===== config.mk =====
export PLATFORM = ihp-sg13g2
export DESIGN_NAME = data_mem_arbiter
export DESIGN_NICKNAME = d
export VERILOG_FILES = /design/src/rtl/dmem_arb_pkg.sv /design/src/rtl/rr_arb2.sv /design/src/rtl/data_mem_arbiter.sv
export SDC_FILE = /design/constraint.sdc
export NUM_CORES = 1
export LEC_CHECK = 0
export BUFFER_PORTS_ARGS = -buffer_cell sg13g2_buf_1
export CORE_AREA = 20 20 83 86
export DETAILED_ROUTE_END_ITERATION = 10
export DIE_AREA = 0 0 103 106
export MAX_ROUTING_LAYER = Metal4
export PLACE_DENSITY = 0.82
export SETUP_SLACK_MARGIN = 0.3
export SKIP_LAST_GASP = 1
export SLEW_MARGIN = 20
export SYNTH_ARGS = -nofsm -noshare
export SYNTH_HDL_FRONTEND = slang
export SYNTH_SLANG_ARGS = --single-unit
export TNS_END_PERCENT = 100

===== constraint.sdc =====
create_clock -name clk -period 1.9 [get_ports clk]
set_clock_uncertainty 0.15 [all_clocks]
set_input_delay 0.095 -clock clk [delete_from_list [all_inputs] [get_ports clk]]
set_output_delay 0.095 -clock clk [all_outputs]
set_load 0.01 [all_outputs]

===== src/rtl/dmem_arb_pkg.sv =====
// Shared encodings for the data-memory arbiter: access FSM states and requester identities.
package dmem_arb_pkg;

  localparam logic [1:0] IDLE   = 2'd0;
  localparam logic [1:0] ACCESS = 2'd1;
  localparam logic [1:0] RESP   = 2'd2;

  localparam logic OWN_CPU = 1'b0;
  localparam logic OWN_LDR = 1'b1;

endpackage


===== src/rtl/rr_arb2.sv =====
// Two-way round-robin picker. req[0] is the CPU and req[1] is the loader.
// On a tie, the requester that did not own the memory last wins.
module rr_arb2 (
  input  logic [1:0] req,
  input  logic       last_owner,
  output logic       win_valid,
  output logic       win_id
);

  assign win_valid = |req;
  assign win_id    = (req == 2'b11) ? ~last_owner : req[1];

endmodule


===== src/rtl/data_mem_arbiter.sv =====
// Arbitrates the single-port data memory between the CPU datapath and the loader port.
// A three-state access FSM issues one access at a time and steers read data back to its owner.
module data_mem_arbiter
  import dmem_arb_pkg::*;
#(
  parameter int ADDR_W = 13,
  parameter int DATA_W = 8
) (
  input  logic              clk,
  input  logic              rst,
  input  logic              cpu_req,
  input  logic              cpu_we,
  input  logic [ADDR_W-1:0] cpu_addr,
  input  logic [DATA_W-1:0] cpu_wdata,
  output logic [DATA_W-1:0] cpu_rdata,
  output logic              cpu_rvalid,
  output logic              cpu_gnt,
  output logic              cpu_stall,
  input  logic              ldr_req,
  input  logic              ldr_we,
  input  logic [ADDR_W-1:0] ldr_addr,
  input  logic [DATA_W-1:0] ldr_wdata,
  output logic [DATA_W-1:0] ldr_rdata,
  output logic              ldr_rvalid,
  output logic              ldr_gnt,
  output logic              mem_en,
  output logic              mem_we,
  output logic [ADDR_W-1:0] mem_addr,
  output logic [DATA_W-1:0] mem_wdata,
  input  logic [DATA_W-1:0] mem_rdata
);

  logic [1:0]        r_state;
  logic              r_owner;
  logic              r_lastOwner;

  logic              w_winValid;
  logic              w_winId;
  logic              w_inAccess;
  logic              w_inResp;
  logic              w_ownerIsLdr;
  logic              w_ownerReq;
  logic              w_ownerWe;
  logic [ADDR_W-1:0] w_ownerAddr;
  logic [DATA_W-1:0] w_ownerWdata;
  logic              w_cpuDone;

  rr_arb2 u_rrArb (
    .req        ({ldr_req, cpu_req}),
    .last_owner (r_lastOwner),
    .win_valid  (w_winValid),
    .win_id     (w_winId)
  );

  // Reset starts with the loader as last owner so the CPU wins the first tie.
  always_ff @(posedge clk or negedge rst) begin
    if (!rst) begin
      r_state     <= IDLE;
      r_owner     <= OWN_CPU;
      r_lastOwner <= OWN_LDR;
    end else begin
      case (r_state)
        IDLE: begin
          if (w_winValid) begin
            r_owner <= w_winId;
            r_state <= ACCESS;
          end
        end
        ACCESS: begin
          if (w_ownerReq) begin
            r_lastOwner <= r_owner;
            r_state     <= w_ownerWe ? IDLE : RESP;
          end else begin
            r_state <= IDLE;
          end
        end
        RESP:    r_state <= IDLE;
        default: r_state <= IDLE;
      endcase
    end
  end

  assign w_inAccess   = (r_state == ACCESS);
  assign w_inResp     = (r_state == RESP);
  assign w_ownerIsLdr = (r_owner == OWN_LDR);
  assign w_ownerReq   = w_ownerIsLdr ? ldr_req   : cpu_req;
  assign w_ownerWe    = w_ownerIsLdr ? ldr_we    : cpu_we;
  assign w_ownerAddr  = w_ownerIsLdr ? ldr_addr  : cpu_addr;
  assign w_ownerWdata = w_ownerIsLdr ? ldr_wdata : cpu_wdata;

  // A requester that dropped its request before grant gets no memory cycle at all.
  assign mem_en    = w_inAccess & w_ownerReq;
  assign mem_we    = mem_en & w_ownerWe;
  assign mem_addr  = w_inAccess ? w_ownerAddr  : '0;
  assign mem_wdata = w_inAccess ? w_ownerWdata : '0;

  assign cpu_gnt    = mem_en & ~w_ownerIsLdr;
  assign ldr_gnt    = mem_en &  w_ownerIsLdr;
  assign cpu_rvalid = w_inResp & ~w_ownerIsLdr;
  assign ldr_rvalid = w_inResp &  w_ownerIsLdr;
  assign cpu_rdata  = cpu_rvalid ? mem_rdata : '0;
  assign ldr_rdata  = ldr_rvalid ? mem_rdata : '0;

  // Stall is masked by reset so every output reads 0 while reset is held.
  assign w_cpuDone = (w_inAccess & ~w_ownerIsLdr & cpu_req & cpu_we) | cpu_rvalid;
  assign cpu_stall = rst & cpu_req & ~w_cpuDone;

endmodule

==> results list, run 1 <==
- Die span in y: ~110 um
- 0 antenna diodes ended up in the layout.
* Final ANT Viol Nets: 0
- Final std cell area, no fill: between 0.0015 and 0.002 mm^2
- The number of setup buffers added after CTS is 0.
* Post-detailed-placement cell area: a little under 0.002 mm^2
* Vias: between 1k and 1.5k
* Most common library cell in the layout ignoring fill and taps: sg13g2_buf_1
* Fraction of post-synthesis cell area in the top cell type by area: roughly 16%
* Cells after synthesis: about 120
- Headroom to the max-slew limit: 93.09%
- For this configuration, the core starts out at a cell density of a little over a third.
- Vias in the first global route: 1047
- CTS Buffer Depth: 2
* Post-synth top area cell: sg13g2_a21oi_1
- A synthesized cell averages 10.92 um^2.
* Post-Synthesis Net Count: 179
* Setup slack after layout: between 0.5 and 0.6 ns
- Placeable core region: approximately 0.0038 mm^2
* Initial antenna violation count: 0
- Largest cells by area after synthesis: sg13g2_a21oi_1, sg13g2_nand2b_1, sg13g2_dfrbpq_1
- Register-to-Register Setup Slack: between 0.8 and 0.9 ns
- The congestion estimate from routability-driven global placement came to just under 0.8.
* Layout net count: 285
* Largest family of logic cells by synthesized area: simple AND/OR/NAND/NOR gates
* Share of synthesized area spent on multiplexers: 0%
- STA classifies the critical path startpoint as a register.
* Max Clock Freq: approximately 0.75 GHz
- Total global routing overflow: 0
- I/O pin total: 100
- Parity-gate share of the synthesized area counting xor and xnor cells: 0%
- In this run, the number of DRC markers left after iteration 0 of detailed routing was 35.
* Seq cells post-synth: 4
- Sink Count: 4
- After filler insertion, the fill cell instance count of the layout stands at 254.
* Sequential share of the synthesized area: between 10% and 20%
- Setup total negative slack on the finished layout was measured at 0 ns.
* Most used cells in the layout excluding fill and tap cells: sg13g2_buf_1, sg13g2_a21oi_1, sg13g2_nand2_1, sg13g2_nand2b_1, sg13g2_and2_1
* Compound-cell area share of the yosys netlist: between 10% and 20%
- Layout-stage area growth over the synthesis result: 47.43%
- The mapped netlist covers between 0.001 and 0.0015 mm^2.
* Highest net fanout along the worst path: 8
- The worst path in the final design needs a cycle of 1.338 ns, including I/O delays and setup.
- Setup violations remaining at the end of the flow were counted as 0.
- Total power density per cell area: ~380 mW/mm^2
- Of the total synthesized cell area, the portion taken by AND, OR, NAND and NOR gates is approximately half.
- Row count: 16
* Die outline width: about 100 um
- TritonCTS built the clock tree.
* Maximum number of pins on one net before global-route repair: 9
* Max-capacitance violation count: 0
- For the worst setup path, the data required time is about 1.7 ns.
* Arrival time at the worst endpoint: ~1.1 ns
- Counting the buffers created by CTS gives 3.
- Routed wire length: 5.040 mm
- The worst setup path is captured at an output pin.
- Share of the clock period used by the worst path after layout: between 70 and 80%
* Post-layout util: around 52%
- Before antenna repair, the detailed router went through 4 iterations.
* Ratio of cells with drive above 1 in the final layout: ~2.6%
- In this run the worst hold path is classified as input port to register.
- Setup repair after global routing left no endpoint under its margin.
* Later-pin clock latency in the skew report: 0.14 ns
* Leak: roughly 120 nW
- The max-fanout violation count was 0.
- H-Tree Depth: 1
- In the global route stage, overall resource usage came out at 8.960%.
- Post-DR wirelength/cell: between 20 and 25 um
- Max-slew violations: 0
* Root buffer cell: sg13g2_buf_2
* Number of hold-repair buffers added at the cts stage: 0
* DRC Markers: 0
- The die covers about 0.011 mm^2.
- Clock-pin slew was measured on the worst setup and hold paths at ~0.030 ns.
- Post-detailed-placement half-perimeter wirelength: approximately 4.6 mm
* DP Worst Slack: 0.7190 ns
- The worst setup path is of the register to output pin kind.
- For the pin with the worst max-slew slack, the measured transition is between 0.15 and 0.2 ns.
- The number of hold violations in the final report was 0.
* Number of buffer cells added on primary ports: between 90 and 100
* Tap cell instance count: 0
- For this run, the number of Yosys warnings is 1.
* Outcome: complete, no violations
* Number of distinct standard cells referenced by the synthesized netlist: 18
- In the routed layout, each cell is associated on average with a via count of roughly 4.7.
* Post-CTS sizing: 0
- VDD sags by at most about 3.8 mV.
- Global-route wire length before repair: around 7.5 mm
* Overall power consumption: about 0.76 mW
==> registers in the layout (all words and copies together), names as in the netlist <==
name	flops
r_owner	1
r_lastOwner	1
r_state	2
==> cell families after synthesis <==
kind of cell | after synthesis
compound gates | 29
buf+inv | 14
flops | 4
simple gates | 76
==> stage by stage <==
stage          cells  hold slack, ns
2_1_floorplan    123         0.04201
3_3_place_gp     224          0.1840
3_5_place_dp     224          0.1806
4_1_cts          227         0.04294
5_1_grt          227         0.04837
6_report         227         0.04680
==> cell usage after synthesis (all sizes together) <==
library cell	instances
a21oi	24
nand2b	24
nand2	23
and2	17
buf	11
o21ai	5
dfrbpq	4
inv	3
nor2b	3
nand3b	2
nor2	2
nor3	2
or2	2
nand3	1
==> metal layers <==
| metal | global-route usage (%) | vias up | wire length (um) |
|---|---|---|---|
| Metal5 | - | - | 0 |
| Metal1 | - | 601 | - |
| Metal3 | 11.85 | 4 | 2868 |
| Metal2 | 13.89 | 454 | 2147 |
| Metal4 | 0 | 0 | 25 |
==> final timing paths <==
kind,from,to,depth (start not counted)
worst max register to register,r_state[0]$_DFFE_PN0P_,r_lastOwner$_DFFE_PN1P_,4
worst min register to register,r_lastOwner$_DFFE_PN1P_,r_lastOwner$_DFFE_PN1P_,2
worst min-delay path,cpu_we,r_state[1]$_DFFE_PN0P_,3
worst max-delay path,r_owner$_DFFE_PN0P_,mem_addr[3],6
min in group asynchronous,rst,r_state[1]$_DFFE_PN0P_,1
max in group asynchronous,rst,r_lastOwner$_DFFE_PN1P_,1
==> power breakdown <==
| part | internal (mW) | switching, mW | total, mW |
|---|---|---|---|
| registers | 0.151 | 0.0139 | 0.165 |
| logic | 0.241 | 0.297 | 0.538 |
| clock network | 0.0308 | 0.0229 | 0.0538 |
==> cell type report <==
class	instances	area (um^2)	share of cell area [%]
Clock buffer	3	27.22	1.375
Inverter	3	16.33	0.8249
Multi-Input combinational cell	105	927.2	46.84
Sequential cell	4	196.0	9.899
Timing Repair Buffer	112	812.9	41.06
==> critical path, stage by stage, from the launching register on <==
cell,delay [ns]
sg13g2_dfrbpq_1,0.21
sg13g2_buf_1,0.15
sg13g2_buf_1,0.17
sg13g2_buf_1,0.16
sg13g2_nand2b_1,0.10
sg13g2_a21oi_1,0.06
sg13g2_buf_1,0.10
No activity file was read; power rests on OpenSTA's default activity.
==> inputs of run 2 (changes only) <==
--- a/config.mk
+++ b/config.mk
@@ -5,10 +5,11 @@
 export SDC_FILE = /design/constraint.sdc
 export NUM_CORES = 1
 export LEC_CHECK = 0
+export ABC_AREA = 1
 export BUFFER_PORTS_ARGS = -buffer_cell sg13g2_buf_1
-export CORE_AREA = 20 20 83 86
+export CORE_MARGIN = 20
+export CORE_UTILIZATION = 32
 export DETAILED_ROUTE_END_ITERATION = 10
-export DIE_AREA = 0 0 103 106
 export MAX_ROUTING_LAYER = Metal4
 export PLACE_DENSITY = 0.82
 export SETUP_SLACK_MARGIN = 0.3
==> constraint.sdc (replaced) <==
create_clock -name clk -period 1.2 [get_ports clk]
set_clock_uncertainty 0.15 [all_clocks]
set_input_delay 0.06 -clock clk [delete_from_list [all_inputs] [get_ports clk]]
set_output_delay 0.06 -clock clk [all_outputs]
set_load 0.01 [all_outputs]
==> run 2 against run 1 <==
Against the previous run:
- the run now ends with negative hold slack unresolved
- sequential power up 89%
- count of clock-buffer cells in the layout unchanged
- critical endpoint is now r_lastOwner$_DFFE_PN1P_
- worst setup slack worse by 0.45 ns
- sequential cell count unchanged
- sequential share of layout area down 1.3 points
- worst hold slack worse by 0.048 ns
==> results list, run 2 <==
- Global-route wire length before repair: roughly 7.8 mm
* Sequential share of the synthesized area: between 10% and 20%
- The worst setup path is launched from a register.
- Summed over all layers, the global routing overflow is 0.
- The run finished, with violations left.
- DRC Markers: 0
- The worst hold path begins at ldr_we.
- Entering global routing, the biggest net connects 9 pins.
- Final count of hold timing violations: 1
- For this design the top-level I/O count stands at 100.
- The area growth from synthesis to layout is 83.88%.
- TritonCTS built the clock tree.
- Metal2 wire length: 2.800 mm
- Max IR drop VDD: between 9 and 10 mV
* Most used cells in the layout excluding fill and tap cells: sg13g2_buf_1, sg13g2_buf_2, sg13g2_inv_1
- In the synthesized netlist the dominant register cell turns out to be sg13g2_dfrbpq_1.
- In this run the critical register-to-register path is captured at r_lastOwner$_DFFE_PN1P_.
- Derived from the worst setup path, the maximum achievable clock frequency is 0.9215 GHz.
- Violated checks: negative hold slack
* Minimum clock period after layout: 1.085 ns
- Crit path top cell by count: sg13g2_buf_1
- For this design, the sink count on the clock tree is 4.
- The die is 102.8 um wide.
* H-Tree Depth: 1
* CP max stage cell: sg13g2_dfrbpq_2
* Post-DR wirelength/cell: between 20 and 25 um
- Post-detailed-placement cell area: between 0.0015 and 0.002 mm^2
- Post-Synthesis Net Count: between 150 and 200
* Max-capacitance violation count: 0
* Largest stage delay, worst path: approximately 0.22 ns
- Most common library cell in the layout ignoring fill and taps: sg13g2_buf_1
- At the worst endpoint, the required time is about 1.1 ns.
* Number of buffers inserted during clock tree synthesis: 3
- The startpoint identified for the worst register-to-register timing path is r_owner$_DFFE_PN0P_.
* Sequence of cells on the critical path: buf_8, nand2_2, nand3_1, buf_1, buf_1, buf_2, a21oi_2
* Tap cell instance count: 0
- Cells with a size suffix above 1 make up between 30% and 40% of the layout.
* Share of the clock period used by the worst path after layout: roughly 90%
* Setup repair after global routing missed its margin: true
* Max FFs per register: 2
- Detailed placement ended at an HPWL of between 4 and 5 mm.
- Count of antenna diodes in the layout: 0
- The worst hold path belongs to the class input port to register.
* Length of routed Metal3 wiring: 2.463 mm
- Critical Path Sink Type: register
- Top cells by instance count after synthesis: sg13g2_inv_1, sg13g2_o21ai_1, sg13g2_a21oi_1, sg13g2_nor2_1, sg13g2_nand2_1
* Max-slew violations: 0
- Buffers placed on the I/O ports in this run total 99.
- Leak: approximately 90 nW
- Setup violations remaining at the end of the flow were counted as 0.
* Yosys Warn Count: 1
* Largest cells by area after synthesis: sg13g2_o21ai_1, sg13g2_a21oi_1, sg13g2_dfrbpq_1
- Across all layers, the routed design uses roughly 1.2k vias.
- Headroom to the max-slew limit: between 90% and 100%
- Total GRT Usage: under 10%
* Placeable core region: between 0.003 and 0.004 mm^2
- Number of distinct standard cells referenced by the synthesized netlist: 16
- Number of fillers in the final layout: 210
- A synthesized cell averages 9.341 um^2.
- Number of iterations in the first detailed-routing pass: 4
* Register-to-Register Setup Slack: between 0.1 and 0.15 ns
- Total power density per cell area: roughly 770 mW/mm^2
- For the worst-skew pair, the clock arrives at the later sink with an insertion delay of 0.13 ns.
- At the pin with the least slew margin, the transition time is roughly 0.16 ns.
- Worst Reg-to-Reg Cells: 7
- Number of cells on the worst hold path: 4
- Sum Neg Setup Slack: 0 ns
* Pins over their fanout limit: 0
* Hold Crit Endpoint: r_state[1]$_DFFE_PN0P_
- CTS Buffer Depth: 2
- In this run, synthesis produced a sequential element count of 4.
* Initial antenna violation count: 0
- Vias in the first global route: approximately 1.1k
* Row count: 15
- Once the floorplan was initialized, standard cells occupied 35.64% of the core.
- Via-per-instance ratio: 4.595
- The largest registers in the layout are r_state (2), r_lastOwner (1), r_owner (1).
- Type of the worst setup path: register to register
- At the end of routability-driven placement, the weighted congestion stood at roughly 0.75.
- Of all nets on the critical path, the largest fanout is 4.
- With fillers left out, the area of the finished cells amounts to about 0.0023 mm^2.
* Root buffer cell: sg13g2_buf_2
* Fraction of post-synthesis cell area in the top cell type by area: roughly 17%
- The die is about 100 um tall.
* Metal4 WL: around 140 um
- After clock tree synthesis, the clock-pin slew on the worst setup and hold paths is around 0.03 ns.
* Cells after synthesis: 135
- Min Hold Slack: -0.001629 ns
- In the final design database the tool counted between 300 and 400 nets.
- Summed over all instances, the cell type with the most area after synthesis is sg13g2_o21ai_1.
- Final ANT Viol Nets: 0
* Die ar.: around 0.011 mm^2
- sg13g2_inv_1 is the most common cell in the netlist.
- For the worst setup path, the data arrival time is between 0.9 and 1 ns.
* Routed wire length: around 5.4 mm
- Ranked by flip-flop count, first place goes to r_state.
* Post-synthesis instance area: between 0.001 and 0.0015 mm^2
- For this block, the initial DRC count from the detailed router was 64.
[run 2: changes by cell type after synthesis, sizes merged]
| cell | change |
|---|---|
| nand2 | -15 |
| nand2b | -23 |
| inv | +36 |
| nand3b | -2 |
| nor2 | +21 |
| buf | -4 |
| nand3 | +1 |
| or2 | -2 |
| nor2b | +1 |
| o21ai | +18 |
| and2 | -17 |
| a21oi | -2 |
[run 2: timing repair]
action | CTS | global route
gates resized for setup | 50 | 22
gates cloned | 0 | 0
setup buffers | 11 | 6
pin swaps | 4 | 6
endpoints found under the setup margin | 46 | 46
hold buffers | 1 | 0
endpoints found under the hold margin | 2 | 0
[run 2: area by class of cell]
class | count | area (um^2) | area share [%]
clock buffer | 3 | 27.22 | 1.174
multi-input combinational | 85 | 774.7 | 33.41
timing repair buffer | 128 | 1083 | 46.71
sequential | 4 | 199.6 | 8.607
inverter | 39 | 234.1 | 10.09
[run 2: cells by family (layout without fill, tap and decap cells)]
logic type	Yosys count	after routing	synth area share, %
flip-flops	4	4	15.54
AO/OA/AOI/OAI	45	45	32.37
AND/OR/NAND/NOR	40	40	25.76
buffers and inverters	46	170	26.33
[run 2: report_power, final]
| part | internal (mW) | switching, mW |
|---|---|---|
| clock | 0.0487 | 0.0319 |
| combinational | 0.646 | 0.749 |
| sequential | 0.273 | 0.0386 |
| total | 0.968 | 0.820 |
[run 2: per-stage QoR]
stage               setup WS (ns)  hold slack, ns  util (%)  cells  total power [mW]
finish                     0.1149       -0.001629     65.54    259             1.788
global route              0.06144        0.001838     65.54    259             1.934
CTS                        0.1209       -0.002241     62.72    253             1.683
detailed placement         0.1399          0.1159     55.23    238             1.335
global placement           0.1601          0.1113     55.23    238             1.322
floorplan                  0.3088        0.007008         -    135             1.034
[run 2: routing by layer]
metal / part of all wire [%] / track usage (%) / vias to the layer above
Metal1: - / - / 666
Metal2: 52 / 17.28 / 498
Metal5: 0 / - / -
Metal4: 2.5 / 0 / 0
Metal3: 46 / 10.42 / 26
[run 2: how the worst max path moves through the flow]
stage                                    endpoint  cells past startpoint                   start
after floorplan           r_lastOwner$_DFFE_PN1P_                      5  r_state[0]$_DFFE_PN0P_
after global placement               mem_wdata[0]                      5     r_owner$_DFFE_PN0P_
after detailed placement             mem_addr[10]                      6  r_state[0]$_DFFE_PN0P_
after CTS                               cpu_stall                      6  r_state[0]$_DFFE_PN0P_
after global routing                       mem_we                      7     r_owner$_DFFE_PN0P_
final                     r_lastOwner$_DFFE_PN1P_                      7     r_owner$_DFFE_PN0P_
[run 2: critical path: cells and delay by family, from the launching register on]
family,cells,cell delay (ns)
AO/OA/AOI/OAI,1,0.05
buffers and inverters,4,0.34
flip-flops,1,0.22
AND/OR/NAND/NOR,2,0.21
==> inputs of run 3 (changes only) <==
--- a/config.mk
+++ b/config.mk
@@ -5,16 +5,14 @@
 export SDC_FILE = /design/constraint.sdc
 export NUM_CORES = 1
 export LEC_CHECK = 0
-export ABC_AREA = 1
 export BUFFER_PORTS_ARGS = -buffer_cell sg13g2_buf_1
 export CORE_MARGIN = 20
-export CORE_UTILIZATION = 32
+export CORE_UTILIZATION = 33
 export DETAILED_ROUTE_END_ITERATION = 10
 export MAX_ROUTING_LAYER = Metal4
 export PLACE_DENSITY = 0.82
 export SETUP_SLACK_MARGIN = 0.3
 export SKIP_LAST_GASP = 1
-export SLEW_MARGIN = 20
 export SYNTH_ARGS = -nofsm -noshare
 export SYNTH_HDL_FRONTEND = slang
 export SYNTH_SLANG_ARGS = --single-unit
==> run 3 against run 2 <==
Against the previous run:
- the flow now finishes without violations
- cell count fell by 9.7%
- critical path type is now register to output pin
- largest cell class unchanged
- worst hold slack improved by 0.014 ns
- routed wire length fell by 0.70%
- fmax rose by 2.9%
- core utilization fell by 8.1 points
- die area rose by 2.0%
- register-to-register slack improved by 0.09 ns
- global-route usage fell by 0.066 points
==> results list, run 3 (synthesis gave the netlist of run 1 again) <==
* Global-route wire length before repair: about 7.7 mm
- The max-fanout violation count came to 0.
- Input and output buffers added on the ports amount to approximately 100.
- At the pin with the least slew margin, the transition time is 0.1361 ns.
- CTS built an H-tree with a depth of 1.
- The critical path contains buffers and inverters numbering 2 combined.
* DRC Markers: 0
- Post-detailed-placement half-perimeter wirelength: between 4 and 5 mm
- Setup repair after global routing missed its margin: true
- Vias: 1076
- The number of pins with negative max-slew slack in the final report was 0.
- Layout-stage area growth over the synthesis result: 64.05%
- In this run the clock root is driven by a sg13g2_buf_2.
- Count of antenna diodes in the layout: 0
- The number of clock buffers added by TritonCTS is 3.
* Clock slew seen by the registers of the worst setup and hold paths: about 0.03 ns
* Effective utilization at floorplan: about a third
- Leak: roughly 110 nW
- The final critical path takes up approximately 88% of the cycle.
* Die ar.: roughly 0.011 mm^2
* Final count of hold timing violations: 0
- The worst setup path is captured at an output pin.
* I/O pin total: 100
- Most used cells in the layout excluding fill and tap cells: sg13g2_buf_1, sg13g2_buf_2, sg13g2_a21oi_1
- TritonCTS built the clock tree.
* CP max stage cell: sg13g2_dfrbpq_2
* Highest net fanout along the worst path: 5
* Routed wire length: around 5.4 mm
- After detailed routing, the average wire length per cell comes to roughly 23 um.
- Largest stage delay, worst path: around 0.19 ns
- Setup violations, final: 0
* Total power density per cell area: 634.5 mW/mm^2
- For the worst setup path, the data arrival time is between 0.8 and 0.9 ns.
- In the final layout, the share of cells above drive strength 1 is between 20% and 30%.
- In the global route stage, overall resource usage came out at under 10%.
* Startpoint Class: register
* Crit path depth: 5
* Metal2 wire length: 2.752 mm
- Length of routed Metal3 wiring: 2.601 mm
* Vias in the first global route: between 1k and 1.5k
- Worst Reg-to-Reg Cells: 5
* Die outline width: 103.8 um
- Subtracting the final worst setup slack from the clock period gives 1.054 ns.
* Tap cell instance count: 0
* Global placer's final weighted congestion: approximately 0.8
- Number of fillers in the final layout: 258
- Max FFs per register: 2
- Number of iterations in the first detailed-routing pass: 4
* Maximum number of pins on one net before global-route repair: 9
* Via-per-instance ratio: between 4 and 5
- Sink Count: 4
- The total overflow left after global routing is 0.
- Max Clock Freq: ~0.95 GHz
- Initial antenna violation count: 0
- CTS Buffer Depth: 2
* Most common library cell in the layout ignoring fill and taps: sg13g2_buf_1
- Initial detailed-routing violation count: 39
- Metal4 WL: 8 um
- Broken down by cell family, the worst path's largest delay share belongs to simple AND/OR/NAND/NOR gates.
- Number of cells on the worst hold path: 3
* Final ANT Viol Nets: 0
- Die span in y: 103.8 um
- Data on the critical path is required at its endpoint by about 1 ns.
- Max IR drop VDD: around 23 mV
- The largest registers in the layout are r_state (2), r_lastOwner (1), r_owner (1).
- Post-layout util: about 57%
- The initialized floorplan defines 16 standard-cell rows.
- In the final design database the tool counted around 290 nets.
- The tool flagged a number of max-cap violations equal to 0.
* Later-pin clock latency in the skew report: 0.14 ns
- Headroom to the max-slew limit: 94.57%
- Placeable core region: around 0.0038 mm^2
- Type of the worst setup path: register to output pin
- Outcome: complete, no violations
- Class of the tightest hold or removal check: input port to register
* Sequence of cells on the critical path: nor2b_2, nor2b_2, buf_2, and2_1, buf_2
* Sum Neg Setup Slack: 0 ns
* Register with the highest flop count: r_state
## run 3: cell types whose count changed in the layout (fill, tap and decap cells not counted), sizes merged, moves of 2 or more
| cell | change |
|---|---|
| o21ai | -18 |
| nand2b | +23 |
| a21oi | +2 |
| nand2 | +15 |
| inv | -36 |
| and2 | +17 |
| buf | -9 |
| nand3b | +2 |
| or2 | +2 |
| nor2 | -21 |
## run 3: final timing paths
| check | from | endpoint | slack, ns |
|---|---|---|---|
| worst max-delay path | r_state[1]$_DFFE_PN0P_ | cpu_rdata[4] | 0.15 |
| worst min-delay path | ldr_req | r_state[0]$_DFFE_PN0P_ | 0.01 |
| worst max register to register | r_state[1]$_DFFE_PN0P_ | r_lastOwner$_DFFE_PN1P_ | 0.20 |
| worst min register to register | r_state[1]$_DFFE_PN0P_ | r_state[0]$_DFFE_PN0P_ | 0.22 |
| max in group asynchronous | rst | r_owner$_DFFE_PN0P_ | 0.84 |
| min in group asynchronous | rst | r_state[1]$_DFFE_PN0P_ | 0.03 |
## run 3: what timing repair did
item / 4_1_cts / 5_1_grt
resized for setup: 49 / 1
setup buffers: 5 / 1
hold buffers: 1 / 0
pin swaps: 9 / 1
endpoints found under the setup margin: 45 / 46
endpoints found under the hold margin: 1 / 0
## run 3: cell type report
| cell class | instances | area [um^2] | share of cell area, % |
|---|---|---|---|
| Sequential cell | 4 | 201.4 | 9.143 |
| Timing Repair Buffer | 119 | 1020 | 46.29 |
| Inverter | 3 | 16.33 | 0.7414 |
| Multi-Input combinational cell | 105 | 938.0 | 42.59 |
| Clock buffer | 3 | 27.22 | 1.236 |
## run 3: stage by stage
step                      hold WS, ns  area [um^2]  total power [mW]  worst slack [ns]  instances
after CTS                    0.006659         2194             1.392            0.1591        233
after detailed placement       0.1385         1952             1.124            0.1692        224
after global placement         0.1406         1952             1.111            0.2008        224
after floorplan              0.007008         1343            0.9876            0.3680        123
final                         0.01285         2203             1.398            0.1458        234
after global routing          0.03397         2203             1.510           0.09121        234
## run 3: power breakdown
group / switching (mW) / internal, mW / total (mW)
clock: 0.0366 / 0.0488 / 0.0855
sequential: 0.0350 / 0.246 / 0.281
combinational: 0.495 / 0.536 / 1.03
total: 0.566 / 0.831 / 1.40
## run 3: layer usage
metal	vias up	GRT usage [%]	share of wire, %
Metal1	619	-	-
Metal5	-	-	0
Metal2	455	16.17	51
Metal3	2	11.08	49
Metal4	0	0	0.15
## run 3: worst register-to-register path, stage delays in order (launching register included)
cell	delay (ns)
sg13g2_dfrbpq_2	0.19
sg13g2_nand2b_1	0.14
sg13g2_buf_2	0.13
sg13g2_buf_1	0.08
sg13g2_o21ai_1	0.08
sg13g2_nand3b_1	0.10
